===== src/rtl/data_memory_bank.sv =====
// data_memory_bank: parametrised data store with one byte-masked write port,
// two registered read ports with write-first forwarding, and a hardware
// zero-fill sequencer that sweeps the array after reset or on a clear request.
module data_memory_bank #(
  parameter int DATA_W = 16,
  parameter int ADDR_W = 5,
  parameter int DEPTH  = 32
) (
  input  logic                clk,
  input  logic                rst,
  input  logic                clear,
  output logic                ready,
  input  logic                we,
  input  logic [ADDR_W-1:0]   waddr,
  input  logic [DATA_W-1:0]   wdata,
  input  logic [DATA_W/8-1:0] wmask,
  input  logic                ra_en,
  input  logic [ADDR_W-1:0]   ra_addr,
  output logic [DATA_W-1:0]   ra_data,
  output logic                ra_valid,
  input  logic                rb_en,
  input  logic [ADDR_W-1:0]   rb_addr,
  output logic [DATA_W-1:0]   rb_data,
  output logic                rb_valid
);

  localparam int BYTES = DATA_W / 8;
  // Index width that exactly covers the array; addresses are range-checked
  // before they are truncated to this width.
  localparam int IDX_W = (DEPTH > 1) ? $clog2(DEPTH) : 1;
  // One extra bit so DEPTH == 2**ADDR_W still compares correctly.
  localparam logic [ADDR_W:0]   LIMIT = (ADDR_W + 1)'(DEPTH);
  localparam logic [ADDR_W-1:0] LAST  = ADDR_W'(DEPTH - 1);

  typedef enum logic {
    INIT,
    RUN
  } state_t;

  state_t state;
  state_t state_next;

  logic [ADDR_W-1:0] count;
  logic [ADDR_W-1:0] count_next;

  logic [DATA_W-1:0] mem [0:DEPTH-1];

  logic              run_ok;
  logic              w_in;
  logic              wr_ok;
  logic              a_in;
  logic              b_in;
  logic [IDX_W-1:0]  w_idx;
  logic [IDX_W-1:0]  a_idx;
  logic [IDX_W-1:0]  b_idx;
  logic [IDX_W-1:0]  c_idx;
  logic [DATA_W-1:0] wr_word;
  logic [DATA_W-1:0] a_word;
  logic [DATA_W-1:0] b_word;

  // Replace the bytes of old_word selected by mask with the matching bytes
  // of new_word; shared by the write path and both forwarding paths.
  function automatic logic [DATA_W-1:0] merge_bytes(
    input logic [DATA_W-1:0] old_word,
    input logic [DATA_W-1:0] new_word,
    input logic [BYTES-1:0]  mask
  );
    logic [DATA_W-1:0] result;
    result = old_word;
    for (int i = 0; i < BYTES; i++) begin
      if (mask[i]) begin
        result[8*i +: 8] = new_word[8*i +: 8];
      end
    end
    return result;
  endfunction

  // Accesses are only honoured in RUN and never in a cycle that starts a
  // clear sweep; out-of-range addresses never touch the array.
  assign run_ok = (state == RUN) && !clear;
  assign w_in   = ({1'b0, waddr} < LIMIT);
  assign a_in   = ({1'b0, ra_addr} < LIMIT);
  assign b_in   = ({1'b0, rb_addr} < LIMIT);
  assign wr_ok  = run_ok && we && w_in;

  assign w_idx  = waddr[IDX_W-1:0];
  assign a_idx  = ra_addr[IDX_W-1:0];
  assign b_idx  = rb_addr[IDX_W-1:0];
  assign c_idx  = count[IDX_W-1:0];

  assign ready  = (state == RUN);

  // State and sweep counter register; reset always restarts the sweep at 0.
  always_ff @(posedge clk) begin
    if (rst) begin
      state <= INIT;
      count <= '0;
    end else begin
      state <= state_next;
      count <= count_next;
    end
  end

  // Next-state logic: INIT walks the counter to DEPTH-1, RUN waits for clear.
  always_comb begin
    state_next = state;
    count_next = count;
    unique case (state)
      INIT: begin
        if (count == LAST) begin
          state_next = RUN;
          count_next = '0;
        end else begin
          count_next = count + 1'b1;
        end
      end
      RUN: begin
        if (clear) begin
          state_next = INIT;
          count_next = '0;
        end
      end
      default: begin
        state_next = INIT;
        count_next = '0;
      end
    endcase
  end

  // Masked write is done as read-modify-write of the whole word.
  always_comb begin
    wr_word = '0;
    if (wr_ok) begin
      wr_word = merge_bytes(mem[w_idx], wdata, wmask);
    end
  end

  // Array update: zero-fill one word per cycle in INIT, masked write in RUN.
  always_ff @(posedge clk) begin
    if (!rst) begin
      if (state == INIT) begin
        mem[c_idx] <= '0;
      end else if (wr_ok) begin
        mem[w_idx] <= wr_word;
      end
    end
  end

  // Port A read word, with the same-cycle write forwarded into it.
  always_comb begin
    a_word = '0;
    if (a_in) begin
      a_word = mem[a_idx];
      if (wr_ok && (waddr == ra_addr)) begin
        a_word = merge_bytes(a_word, wdata, wmask);
      end
    end
  end

  // Port B read word, identical to port A.
  always_comb begin
    b_word = '0;
    if (b_in) begin
      b_word = mem[b_idx];
      if (wr_ok && (waddr == rb_addr)) begin
        b_word = merge_bytes(b_word, wdata, wmask);
      end
    end
  end

  // Port A output register: data holds when no read is accepted.
  always_ff @(posedge clk) begin
    if (rst) begin
      ra_data  <= '0;
      ra_valid <= 1'b0;
    end else begin
      ra_valid <= run_ok && ra_en;
      if (run_ok && ra_en) begin
        ra_data <= a_word;
      end
    end
  end

  // Port B output register: data holds when no read is accepted.
  always_ff @(posedge clk) begin
    if (rst) begin
      rb_data  <= '0;
      rb_valid <= 1'b0;
    end else begin
      rb_valid <= run_ok && rb_en;
      if (run_ok && rb_en) begin
        rb_data <= b_word;
      end
    end
  end

endmodule


===== config.mk =====
export PLATFORM = ihp-sg13g2
export DESIGN_NAME = data_memory_bank
export DESIGN_NICKNAME = d
export VERILOG_FILES = /design/src/rtl/data_memory_bank.sv
export SDC_FILE = /design/constraint.sdc
export NUM_CORES = 1
export LEC_CHECK = 0
export ABC_CLOCK_PERIOD_IN_PS = 2800
export BUFFER_PORTS_ARGS = -buffer_cell sg13g2_buf_2
export CORE_MARGIN = 17
export CORE_UTILIZATION = 50
export DETAILED_ROUTE_END_ITERATION = 10
export MAX_ROUTING_LAYER = Metal4
export PLACE_DENSITY = 0.77
export SETUP_SLACK_MARGIN = 0.4
export SYNTH_ARGS = -nofsm -noshare
export SYNTH_HDL_FRONTEND = slang
export SYNTH_SLANG_ARGS = --single-unit

===== constraint.sdc =====
create_clock -name clk -period 2.8 [get_ports clk]
set_input_delay 0.14 -clock clk [delete_from_list [all_inputs] [get_ports clk]]
set_output_delay 0.14 -clock clk [all_outputs]
set_load 0.02 [all_outputs]

---- Word level (Yosys, flattened, before mapping) ----
Memories as Yosys holds them, arrays and structs flattened.
Index checks and enable logic that the tools add are counted.
storage, ports and cells
  register bits ........................... 40
  bits in writable memories ............... 512
  bits of input ports ..................... 39
  logic and storage cells ................. 50
  output and inout port bits .............. 35
  memories kept ........................... 1
memories
  name  depth  width  read ports  clocked after memory_dff  wr ports  RTL line  text
  mem   32     16     2           0                         1         46        logic [DATA_W-1:0] mem [0:DEPTH-1];
cells by class
  eq/ne operators ......................... 6
  reductions and logical operators ........ 10
  add/sub/neg operators ................... 1
  bitwise operators ....................... 1
  mux-type cells .......................... 25
operators by type and width
  operator               number
  $mux W16               4
  $mux W8                6
  $reduce_or A16 Y1      1
  $mux W5                3
  $eq A5 B5 Y1           2
  $pmux W5 S2            1
  $mux W1                9
  $logic_and A1 B1 Y1    6
  $ne A2 B2 Y1 const B   3
  $add A5 B1 Y5 const B  1
  $eq A5 B5 Y1 const B   1
  $reduce_and A2 Y1      2
  $mux W2                1
  $pmux W1 S2            1
  $logic_not A1 Y1       1
  $not A1 Y1             1

---- Depth between registers and ports, before layout ----
Gate-level depths: netlist of run 1.
  word-level depth ........................ 10
  depth in mapped cells ................... 11

---- Least setup slack after synthesis of run 1 ----
No wires, ideal clock.
  path type ............................... register to register
  start point ............................. reg state (netlist: ready)
  end point ............................... mem mem[6][15]
  arrival time ............................ 1429 ps
  path buffers ............................ 5
  library setup time ...................... 122 ps
  cell stages (with the launch flop) ...... 12
  path slack .............................. 1249 ps
  path through ............................ dfrbpq_1 -> buf_8 -> nand3b_1 -> buf_4 -> or3_1 -> buf_4 -> mux2_1 -> and2_1 -> buf_4 -> nor2b_1 -> buf_4 -> mux2_1
between the ends
  word-level cells in the longest chain between the ends .. 9
  elaborated cells between the ends (all ways) .. 18
  those cells by class .................... eq/ne: 2; mux: 11; reduce/logical: 5
RTL lines
  item                                              RTL line  text
  from (decl)                                       40        state_t state;
  from (signal assigned)                            99        state <= state_next;
  $logic_and A1 B1 Y1                               80        assign run_ok = (state == RUN) && !clear;
  $logic_and A1 B1 Y1                               84        assign wr_ok = run_ok && we && w_in;
  $mux W1                                           143       end else if (wr_ok) begin
  $mux W1                                           141       if (state == INIT) begin
  $mux W1                                           140       if (!rst) begin
  $mux W1 (implied by the code)                     144       mem[w_idx] <= wr_word;
  $reduce_and A2 Y1 (no line)                       -
  $reduce_or A16 Y1 (no line)                       -
  $mux W16 (no line), or another cell as far along  -
  to (decl)                                         46
Several ways; a longest one is shown, not always the timed one.

---- Final worst setup path of run 1 ----
  start point ............................. reg state (netlist: ready)
  end point ............................... mem mem[21][15]
Same word-level chain as after synthesis.

==> metrics.txt, run 1 <==
setup TNS=0 ns; wl on Metal2=around 63000 um; syn_area_per_cell=24.3 um2; GRT Overall Usage=around 16%; dpl hpwl=~95000 um; root buf cell=buf_16; drt drc=0; Routed Antenna Nets=0; CP Data Arrival Time=around 2.5 ns; final core utilization=a little under three fifths; ratio of cells with drive above 1 in the final layout=roughly 8.0%; vias per cell=~7; worst min path class=in -> reg; endpoints failing setup=0; CTS Buf Count=86; Num Clock Sinks=approximately 550; Post-Route Skew=~0.013 ns; Die H=roughly 370 um; Skew-Pair Late Insertion Delay=between 0.3 and 0.4 ns; worst-case headroom to the max-slew limit=around two thirds; Area Overhead vs Synth=13.7%; most frequent cells in the layout=dfrbpq_1, tiehi, mux2_1, mux4_1, buf_1; unrepaired setup endpoints after global routing=false; Worst setup EP type=flop; IO Count=74; Metal3 Wirelength=between 50000 and 60000 um; fin crit period=approximately 2.3 ns; Final nets=about 3.1k; placed cells=roughly 3k; Die ar.=~0.14 mm2; Die X=370 um; initial core utilization=roughly 51%; first-pass GRT wire length=between 150000 and 200000 um; Final Non-Filler Cells=3038; Startpoint Class=flop; initial antenna violation count=0; largest net degree at the start of global routing=17; number of global-route vias before repair=between 20k and 25k; CTS tree=done; synthesis-stage register bit count=552; number of fill cells=roughly 5.3k; RePlAce Congestion=between 0.6 and 0.7; number of diodes=0; CP Max Fanout=8; outcome=finished, violations left; DR top layer=Metal4; Final WS setup=~0.52 ns; Core ar.=0.112 mm2; initial drt markers=around 1.6k; final wirelength=between 100000 and 150000 um; Vias=21.2k; Slew Limit Fails=0; leakage power=3.42 uW; critical path type=reg -> reg; yosys warns=1; final hold vios=0; CP Data Required Time=3.01 ns; number of I/O port buffers=73; FP Rows=88; Unique masters post-synth=39; max-fanout violation count=1; 1st-pass router iterations=5; Tcrit/Tclk final=between 80% and 90%; Well-Tap Cells=0; FMAX=~0.44 GHz; Metal4 Routed Length=around 5300 um; Slew @ Worst Pin=~0.80 ns; clk buf depth=3; max_cap viols=0; H-tree Lvls=4; Post-Synthesis Cell Area=around 0.057 mm2; drt wl/cell=42.1 um; maximum vdd drop=0.00599 V; Synth Instances=2331; Clk pin slew, worst setup/hold paths=~0.02 ns; Remaining Overflow, GRT=0; pre-CTS WS=approximately 0.42 ns; Seq/Total Area, Yosys=about 48%; violated checks=max-fanout violations; PwrDens=roughly 300 mW/mm2
==> synthesized netlist by cell type, drive strengths merged <==
cell type | number | area share [%]
nand3 | 33 | 0.53
nand2b | 101 | 1.6
and4 | 6 | 0.15
nor4 | 21 | 0.44
or4 | 2 | 0.051
nor2 | 52 | 0.71
dfrbpq | 552 | 48
mux2 | 547 | 18
nand2 | 91 | 1.3
a21o | 13 | 0.29
a221oi | 18 | 0.46
o21ai | 136 | 2.2
a22oi | 15 | 0.29
buf | 284 | 6.2
mux4 | 252 | 17
nand4 | 12 | 0.23
nand3b | 3 | 0.067
tiehi | 1 | 0.013
or2 | 3 | 0.048
nor3 | 21 | 0.35
xor2 | 10 | 0.26
and2 | 44 | 0.71
or3 | 2 | 0.045
and3 | 2 | 0.045
nor2b | 34 | 0.62
a21oi | 48 | 0.77
inv | 28 | 0.27
==> metal layers <==
metal / vias to the layer above / GRT usage [%]
Metal5: - / -
Metal3: 741 / 19.8
Metal2: 10300 / 28.2
Metal1: 10200 / -
Metal4: 0 / 0.330
==> timing repair <==
action | 4_1_cts | 5_1_grt
hold buffers | 7 | 0
endpoints found under the hold margin | 8 | 0
gates resized for setup | 0 | 1
setup buffers | 2 | 12
endpoints found under the setup margin | 1 | 93
pin swaps | 1 | 6
==> final cells by class <==
cell class	instances	area (um2)	share of cell area, %
multi-input cells	1466	25800	40.2
inverters	28	154	0.240
tie cells	552	4010	6.23
repair buffers	343	2830	4.41
clock buffers	97	4400	6.84
flip-flops and latches	552	27000	42.1
==> registers in the layout (all words and copies together) (netlist names) <==
register / count
ra_valid: 1
ready: 1
mem: 512
rb_valid: 1
rb_data: 16
ra_data: 16
c_idx: 5
==> worst paths after layout <==
path / startpoint / end / slack (ns) / depth (start not counted)
min reg2reg: ra_data[9]$_SDFFE_PP0P_ / ra_data[9]$_SDFFE_PP0P_ / 0.30 / 2
max reg2reg: ready$_SDFF_PP0_ / mem[21][15]$_DFFE_PP_ / 0.52 / 8
max: ready$_SDFF_PP0_ / mem[21][15]$_DFFE_PP_ / 0.52 / 8
min: wdata[0] / rb_data[0]$_SDFFE_PP0P_ / 0.09 / 3
==> power by group <==
group / switching [uW] / internal (uW)
Sequential: 3.83 / 10700
Combinational: 488 / 516
Clock: 2490 / 5020
Total: 2980 / 16200
==> logic make-up (layout without fill, tap and decap cells) <==
logic type      count (synthesis)  after routing  share of synthesized area (%)
other cells                     1            552                         0.0128
flops                         552            552                           47.8
simple gates                  427            427                           6.91
xor+xnor                       10             10                          0.257
compound gates                230            230                           3.99
mux                           799            799                           34.5
buf+inv                       312            468                           6.46
==> through the flow <==
step	power, uW	hold WS [ns]	instance area [um2]
2_1_floorplan	11600	0.263	60500
3_3_place_gp	11700	0.293	59600
3_5_place_dp	11700	0.293	59600
4_1_cts	19200	0.0201	64100
5_1_grt	19500	0.0245	64300
6_report	19200	0.0925	64300
==> worst max-delay path: stages, from the launching register on <==
cell and delay (ns):
dfrbpq_1 0.22, nand3b_1 0.08, buf_4 0.12, nor3_2 0.05, buf_1 0.15, buf_1 0.17, o21ai_1 0.43, nand2_1 0.67
mux2_1 0.26
Power figures use the tool's default switching activity.
==> inputs of run 2 (changes only) <==
--- a/config.mk
+++ b/config.mk
@@ -5,7 +5,7 @@
 export SDC_FILE = /design/constraint.sdc
 export NUM_CORES = 1
 export LEC_CHECK = 0
-export ABC_CLOCK_PERIOD_IN_PS = 2800
+export ABC_CLOCK_PERIOD_IN_PS = 2100
 export BUFFER_PORTS_ARGS = -buffer_cell sg13g2_buf_2
 export CORE_MARGIN = 17
 export CORE_UTILIZATION = 50
==> constraint.sdc (replaced) <==
create_clock -name clk -period 2.1 [get_ports clk]
set_input_delay 0.105 -clock clk [delete_from_list [all_inputs] [get_ports clk]]
set_output_delay 0.105 -clock clk [all_outputs]
set_load 0.02 [all_outputs]
==> run 2 against run 1 <==
Compared with the run above: the flow still finishes with violations (max-fanout violations); hold slack got worse by 0.028 ns; sequential power increased by 34%; critical path depth increased by 2; non-clock buffer count increased by 119; clock skew decreased by 0.0035 ns; utilization increased by 1.9 points; die area unchanged; via count increased by 2.9%; design area increased by 3.3%; global-route usage increased by 0.16 points; combinational power increased by 39%; critical path type unchanged; critical endpoint is now mem[12][9]$_DFFE_PP_; largest power group unchanged.
==> metrics.txt, run 2 (synthesized netlist as in run 1, its figures left out) <==
number of flip-flops in the largest register=between 500 and 600; vias per cell=6.92; Vias=21.8k; largest net degree at the start of global routing=17; initial core utilization=approximately half; Post-Route Skew=between 0.009 and 0.01 ns; violated checks=max-fanout violations; leakage power=about 3.3 uW; FF/Latch Area=0.0270 mm2; Final WS setup=roughly 0.4 ns; Die H=around 370 um; initial antenna violation count=0; Top Registers=mem (512), ra_data (16), rb_data (16); first-pass GRT wire length=roughly 190000 um; final wirelength=130000 um; slowest CP cell=or3_2; Worst setup EP type=flop; crit-path cells=nand3b_1 > buf_4 > buf_2 > or3_2 > mux2_1 > and2_2 > buf_2 > nand2b_1 > buf_2 > mux2_1; Routed Antenna Nets=0; initial drt markers=around 1.9k; Final nets=between 3k and 4k; Metal4 Routed Length=7130 um; CTS tree=done; GRT Overall Usage=between 15 and 20%; endpoints failing setup=0; Die ar.=around 0.14 mm2; FMAX=0.590 GHz; worst min path class=in -> reg; outcome=finished, violations left; CP Data Arrival Time=approximately 1.9 ns; Well-Tap Cells=0; Worst Reg-to-Reg Cells=10; drt drc=0; largest reg by FF count=mem; r2r startpoint=ready$_SDFF_PP0_; area of the multi-input gates=between 0.02 and 0.03 mm2; 1st-pass router iterations=5; capture point of the worst reg-to-reg path=mem[12][9]$_DFFE_PP_; unrepaired setup endpoints after global routing=true; clk buf depth=3; number of I/O port buffers=73; setup TNS=0 ns; PwrDens=between 300 and 400 mW/mm2; Startpoint Class=flop; critical path type=reg -> reg; Metal3 Wirelength=about 60000 um; Num Clock Sinks=552; pre-CTS WS=between 0.08 and 0.09 ns; worst-case headroom to the max-slew limit=between 80 and 90%; CP endpoint=mem[12][9]$_DFFE_PP_; CP Data Required Time=~2.3 ns; Die X=between 300 and 400 um; root buf cell=buf_16; Core ar.=approximately 0.11 mm2; ratio of cells with drive above 1 in the final layout=between 10% and 20%; CP Max Fanout=7; Setup crit start=ready$_SDFF_PP0_; Slew @ Worst Pin=between 0.3 and 0.4 ns; wl on Metal2=around 63000 um; max_cap viols=0; Skew-Pair Late Insertion Delay=between 0.3 and 0.4 ns; IO Count=between 70 and 80; number of fill cells=between 5k and 6k; cell mode on critical path=buf_2; FP Rows=88; CTS Buf Count=86; Tcrit/Tclk final=80.7%; max incr delay on CP=between 0.2 and 0.25 ns; RePlAce Congestion=~0.70; Clk pin slew, worst setup/hold paths=about 0.02 ns; fin crit period=between 1.5 and 2 ns; maximum vdd drop=a little over 0.008 V; reg2reg setup slack=slightly above 0.4 ns; final hold vios=0; dpl hpwl=between 90000 and 100000 um; number of diodes=0; Min Hold Slack=0.0643 ns; most frequent cells in the layout=dfrbpq_1, tiehi, mux2_1, mux4_1, buf_1; max-fanout violation count=1; Area Overhead vs Synth=17.5%; drt wl/cell=slightly above 40 um; power consumption=25600 uW; Remaining Overflow, GRT=0; number of global-route vias before repair=~22k; H-tree Lvls=4; Slew Limit Fails=0
run 2: cell count changes in the layout (fill, tap and decap cells not counted), sizes merged:
cell and change:
buf +115, dlygate4sd3 +4
run 2: worst min path at each step:
stage / startpoint / to / depth (start not counted)
3_5_place_dp: ra_data[9]$_SDFFE_PP0P_ / ra_data[9]$_SDFFE_PP0P_ / 2
4_1_cts: wdata[13] / rb_data[13]$_SDFFE_PP0P_ / 3
2_1_floorplan: wdata[3] / ra_data[3]$_SDFFE_PP0P_ / 2
6_report: clear / ready$_SDFF_PP0_ / 3
3_3_place_gp: ra_data[9]$_SDFFE_PP0P_ / ra_data[9]$_SDFFE_PP0P_ / 2
5_1_grt: wdata[13] / rb_data[13]$_SDFFE_PP0P_ / 3
run 2: area by class of cell:
| class | count | share of cell area (%) |
|---|---|---|
| clock buffers | 97 | 6.63 |
| inverters | 28 | 0.232 |
| multi-input cells | 1466 | 39.0 |
| flip-flops and latches | 552 | 40.7 |
| tie cells | 552 | 6.03 |
| repair buffers | 462 | 7.38 |
run 2: critical path: cells and delay by family (launching register included):
| family | cells | cell delay, ns |
|---|---|---|
| buf+inv | 4 | 0.47 |
| flops | 1 | 0.18 |
| simple gates | 4 | 0.59 |
| mux | 2 | 0.33 |
run 2: routing by layer:
metal / part of all wire [%] / GRT usage (%)
Metal2: 49 / 28.0
Metal4: 5.5 / 0.713
Metal3: 46 / 20.0
Metal5: 0 / -
run 2: power breakdown:
group          internal, uW  switching, uW
Sequential            14300           4.73
Clock                  6700           3290
Combinational           725            666
run 2: timing repair:
action / 4_1_cts / 5_1_grt
hold buffers: 10 / 1
pin swaps: 5 / 12
hold endpoints to repair: 18 / 1
setup buffers: 17 / 42
setup endpoints to repair: 514 / 488
gates resized for setup: 20 / 66
run 2: per-stage QoR:
stage / std cells / utilization (%) / area (um2)
2_1_floorplan: 2882 / - / 60500
3_3_place_gp: 2990 / 54.2 / 60600
3_5_place_dp: 2990 / 54.2 / 60600
4_1_cts: 3114 / 58.5 / 65400
5_1_grt: 3157 / 59.4 / 66400
6_report: 3157 / 59.4 / 66400
==> inputs of run 3 (changes only) <==
--- a/config.mk
+++ b/config.mk
@@ -5,13 +5,13 @@
 export SDC_FILE = /design/constraint.sdc
 export NUM_CORES = 1
 export LEC_CHECK = 0
-export ABC_CLOCK_PERIOD_IN_PS = 2100
+export ABC_CLOCK_PERIOD_IN_PS = 1420
 export BUFFER_PORTS_ARGS = -buffer_cell sg13g2_buf_2
 export CORE_MARGIN = 17
 export CORE_UTILIZATION = 50
 export DETAILED_ROUTE_END_ITERATION = 10
 export MAX_ROUTING_LAYER = Metal4
-export PLACE_DENSITY = 0.77
+export PLACE_DENSITY = 0.8
 export SETUP_SLACK_MARGIN = 0.4
 export SYNTH_ARGS = -nofsm -noshare
 export SYNTH_HDL_FRONTEND = slang
==> constraint.sdc (replaced) <==
create_clock -name clk -period 1.42 [get_ports clk]
set_input_delay 0.071 -clock clk [delete_from_list [all_inputs] [get_ports clk]]
set_output_delay 0.071 -clock clk [all_outputs]
set_load 0.02 [all_outputs]
==> run 3 against run 2 <==
Compared with the run above: the flow finishes with violations (max-fanout violations, negative setup slack); fmax up 7.3%; sequential share of layout area down 3.1 points; critical path depth up 1; hold slack worse by 0.0063 ns; critical endpoint is now mem[28][1]$_DFFE_PP_; largest cell class unchanged; largest power group unchanged.
==> metrics.txt, run 3 (synthesized netlist as in run 1, its figures left out) <==
PwrDens=around 530 mW/mm2; dpl hpwl=between 100000 and 150000 um; Slew Limit Fails=0; fin crit period=1.58 ns; worst path bufs/invs=5; Top Registers=mem (512), ra_data (16), rb_data (16); Well-Tap Cells=0; most frequent cells in the layout=tiehi, dfrbpq_1, mux2_1, mux4_1, buf_8; number of flip-flops in the largest register=512; drt drc=0; Worst Reg-to-Reg Cells=11; worst min path class=in -> reg; commonest non-fill, non-tap cell in the layout=tiehi; crit-path cells=nand3b_1 > buf_4 > or3_2 > buf_2 > buf_8 > nand4_1 > and2_2 > buf_8 > nand2b_2 > buf_4 > mux2_1; number of cells on the critical path=11; pre-CTS WS=-0.334 ns; Die X=between 300 and 400 um; 1st-pass router iterations=5; max incr delay on CP=about 0.22 ns; Clock Power Share=38.7%; final hold vios=0; Vias=around 23k; Die H=370 um; Comb pwr share=roughly 6.2%; CTS tree=done; Final nets=between 3k and 4k; setup TNS=-47.92 ns; Clk pin slew, worst setup/hold paths=approximately 0.030 ns; max_cap viols=0; IO Count=74; Area Overhead vs Synth=27.1%; final wirelength=approximately 140000 um; endpoints failing setup=approximately 520; Num Clock Sinks=between 500 and 600; switching pwr=5990 uW; largest net degree at the start of global routing=17; clk buf depth=3; initial antenna violation count=0; Final WS setup=-0.160 ns; number of diodes=0; Skew-Pair Late Insertion Delay=between 0.3 and 0.4 ns; maximum vdd drop=about 0.0090 V; Die ar.=between 0.1 and 0.15 mm2; P_int=about 32000 uW; slowest CP cell=or3_2; Startpoint Class=flop; violated checks=max-fanout violations, negative setup slack; Final Non-Filler Cells=3338; vias per cell=a little under 7; initial drt markers=1738; first-pass GRT wire length=approximately 200000 um; final core utilization=64.3%; number of fill cells=4653; initial core utilization=roughly 51%; root buf cell=buf_16; Remaining Overflow, GRT=0; number of I/O port buffers=73; CP Data Arrival Time=about 1.8 ns; outcome=finished, violations left; GRT Overall Usage=approximately 17%; Sw Share=between 10% and 20%; largest reg by FF count=mem; Post-Route Skew=around 0.009 ns; Core ar.=about 0.11 mm2; ratio of cells with drive above 1 in the final layout=20.9%; Worst setup EP type=flop; placed cells=3139; Routed Antenna Nets=0; drt wl/cell=41.7 um; unrepaired setup endpoints after global routing=true; CTS Buf Count=86; leakage power=between 3 and 4 uW; hold path cells=3; CP Max Fanout=4; Slew @ Worst Pin=between 0.3 and 0.4 ns; FMAX=0.633 GHz; RePlAce Congestion=around 0.65; critical path type=reg -> reg; Flop pwr share=55.1%; FP Rows=88; worst-case headroom to the max-slew limit=a little under nine tenths; H-tree Lvls=4; CP Data Required Time=around 1.6 ns; number of global-route vias before repair=~24k; Tcrit/Tclk final=111%; CP delay by family, top=simple AND/OR/NAND/NOR gates; max-fanout violation count=1
## run 3: final timing paths
path                           start                       end  slack [ns]
max reg2reg         ready$_SDFF_PP0_      mem[28][1]$_DFFE_PP_       -0.16
min reg2reg  ra_data[9]$_SDFFE_PP0P_   ra_data[9]$_SDFFE_PP0P_        0.31
min                        wdata[12]  rb_data[12]$_SDFFE_PP0P_        0.06
max                 ready$_SDFF_PP0_      mem[28][1]$_DFFE_PP_       -0.16
## run 3: through the flow
stage	hold WS [ns]	cell area, um2	total power (uW)
3_3_place_gp	0.271	64800	23400
2_1_floorplan	0.181	61600	22900
5_1_grt	0.0124	71900	38800
3_5_place_dp	0.281	64800	23400
4_1_cts	0.00147	71000	38100
6_report	0.0580	71900	38300
## run 3: repair_timing
action,in CTS,in global routing
hold buffers,12,0
endpoints found under the setup margin,546,550
hold endpoints to repair,23,0
setup buffers,65,25
pin swaps,49,27
gates resized for setup,128,94
## run 3: final cells by class
class,instances,area (um2),share of cell area (%)
Sequential cell,552,27000,37.6
Multi-Input combinational cell,1466,26300,36.6
Timing Repair Buffer,643,9960,13.9
Clock buffer,97,4400,6.12
Tie cell,552,4010,5.58
Inverter,28,154,0.215
## run 3: power by group through the flow
stage | sequential (uW) | combinational [uW] | clock (uW)
final | 21100 | 2350 | 14800
after CTS | 21100 | 2240 | 14700
after global placement | 21300 | 2150 | 0
after detailed placement | 21300 | 2180 | 0
after floorplan | 21200 | 1620 | 0
after global routing | 21100 | 2440 | 15300
## run 3: tightest hold or removal path: stages
cell and delay [ns]:
buf_2 0.11, o21ai_1 0.11, a221oi_1 0.06
## run 3: routing by layer
| metal | GRT usage [%] | up-vias | wire (um) |
|---|---|---|---|
| Metal1 | - | 10800 | - |
| Metal2 | 30.1 | 11300 | 67600 |
| Metal3 | 20.9 | 1071 | 63100 |
| Metal4 | 0.566 | 0 | 8480 |
| Metal5 | - | - | 0 |
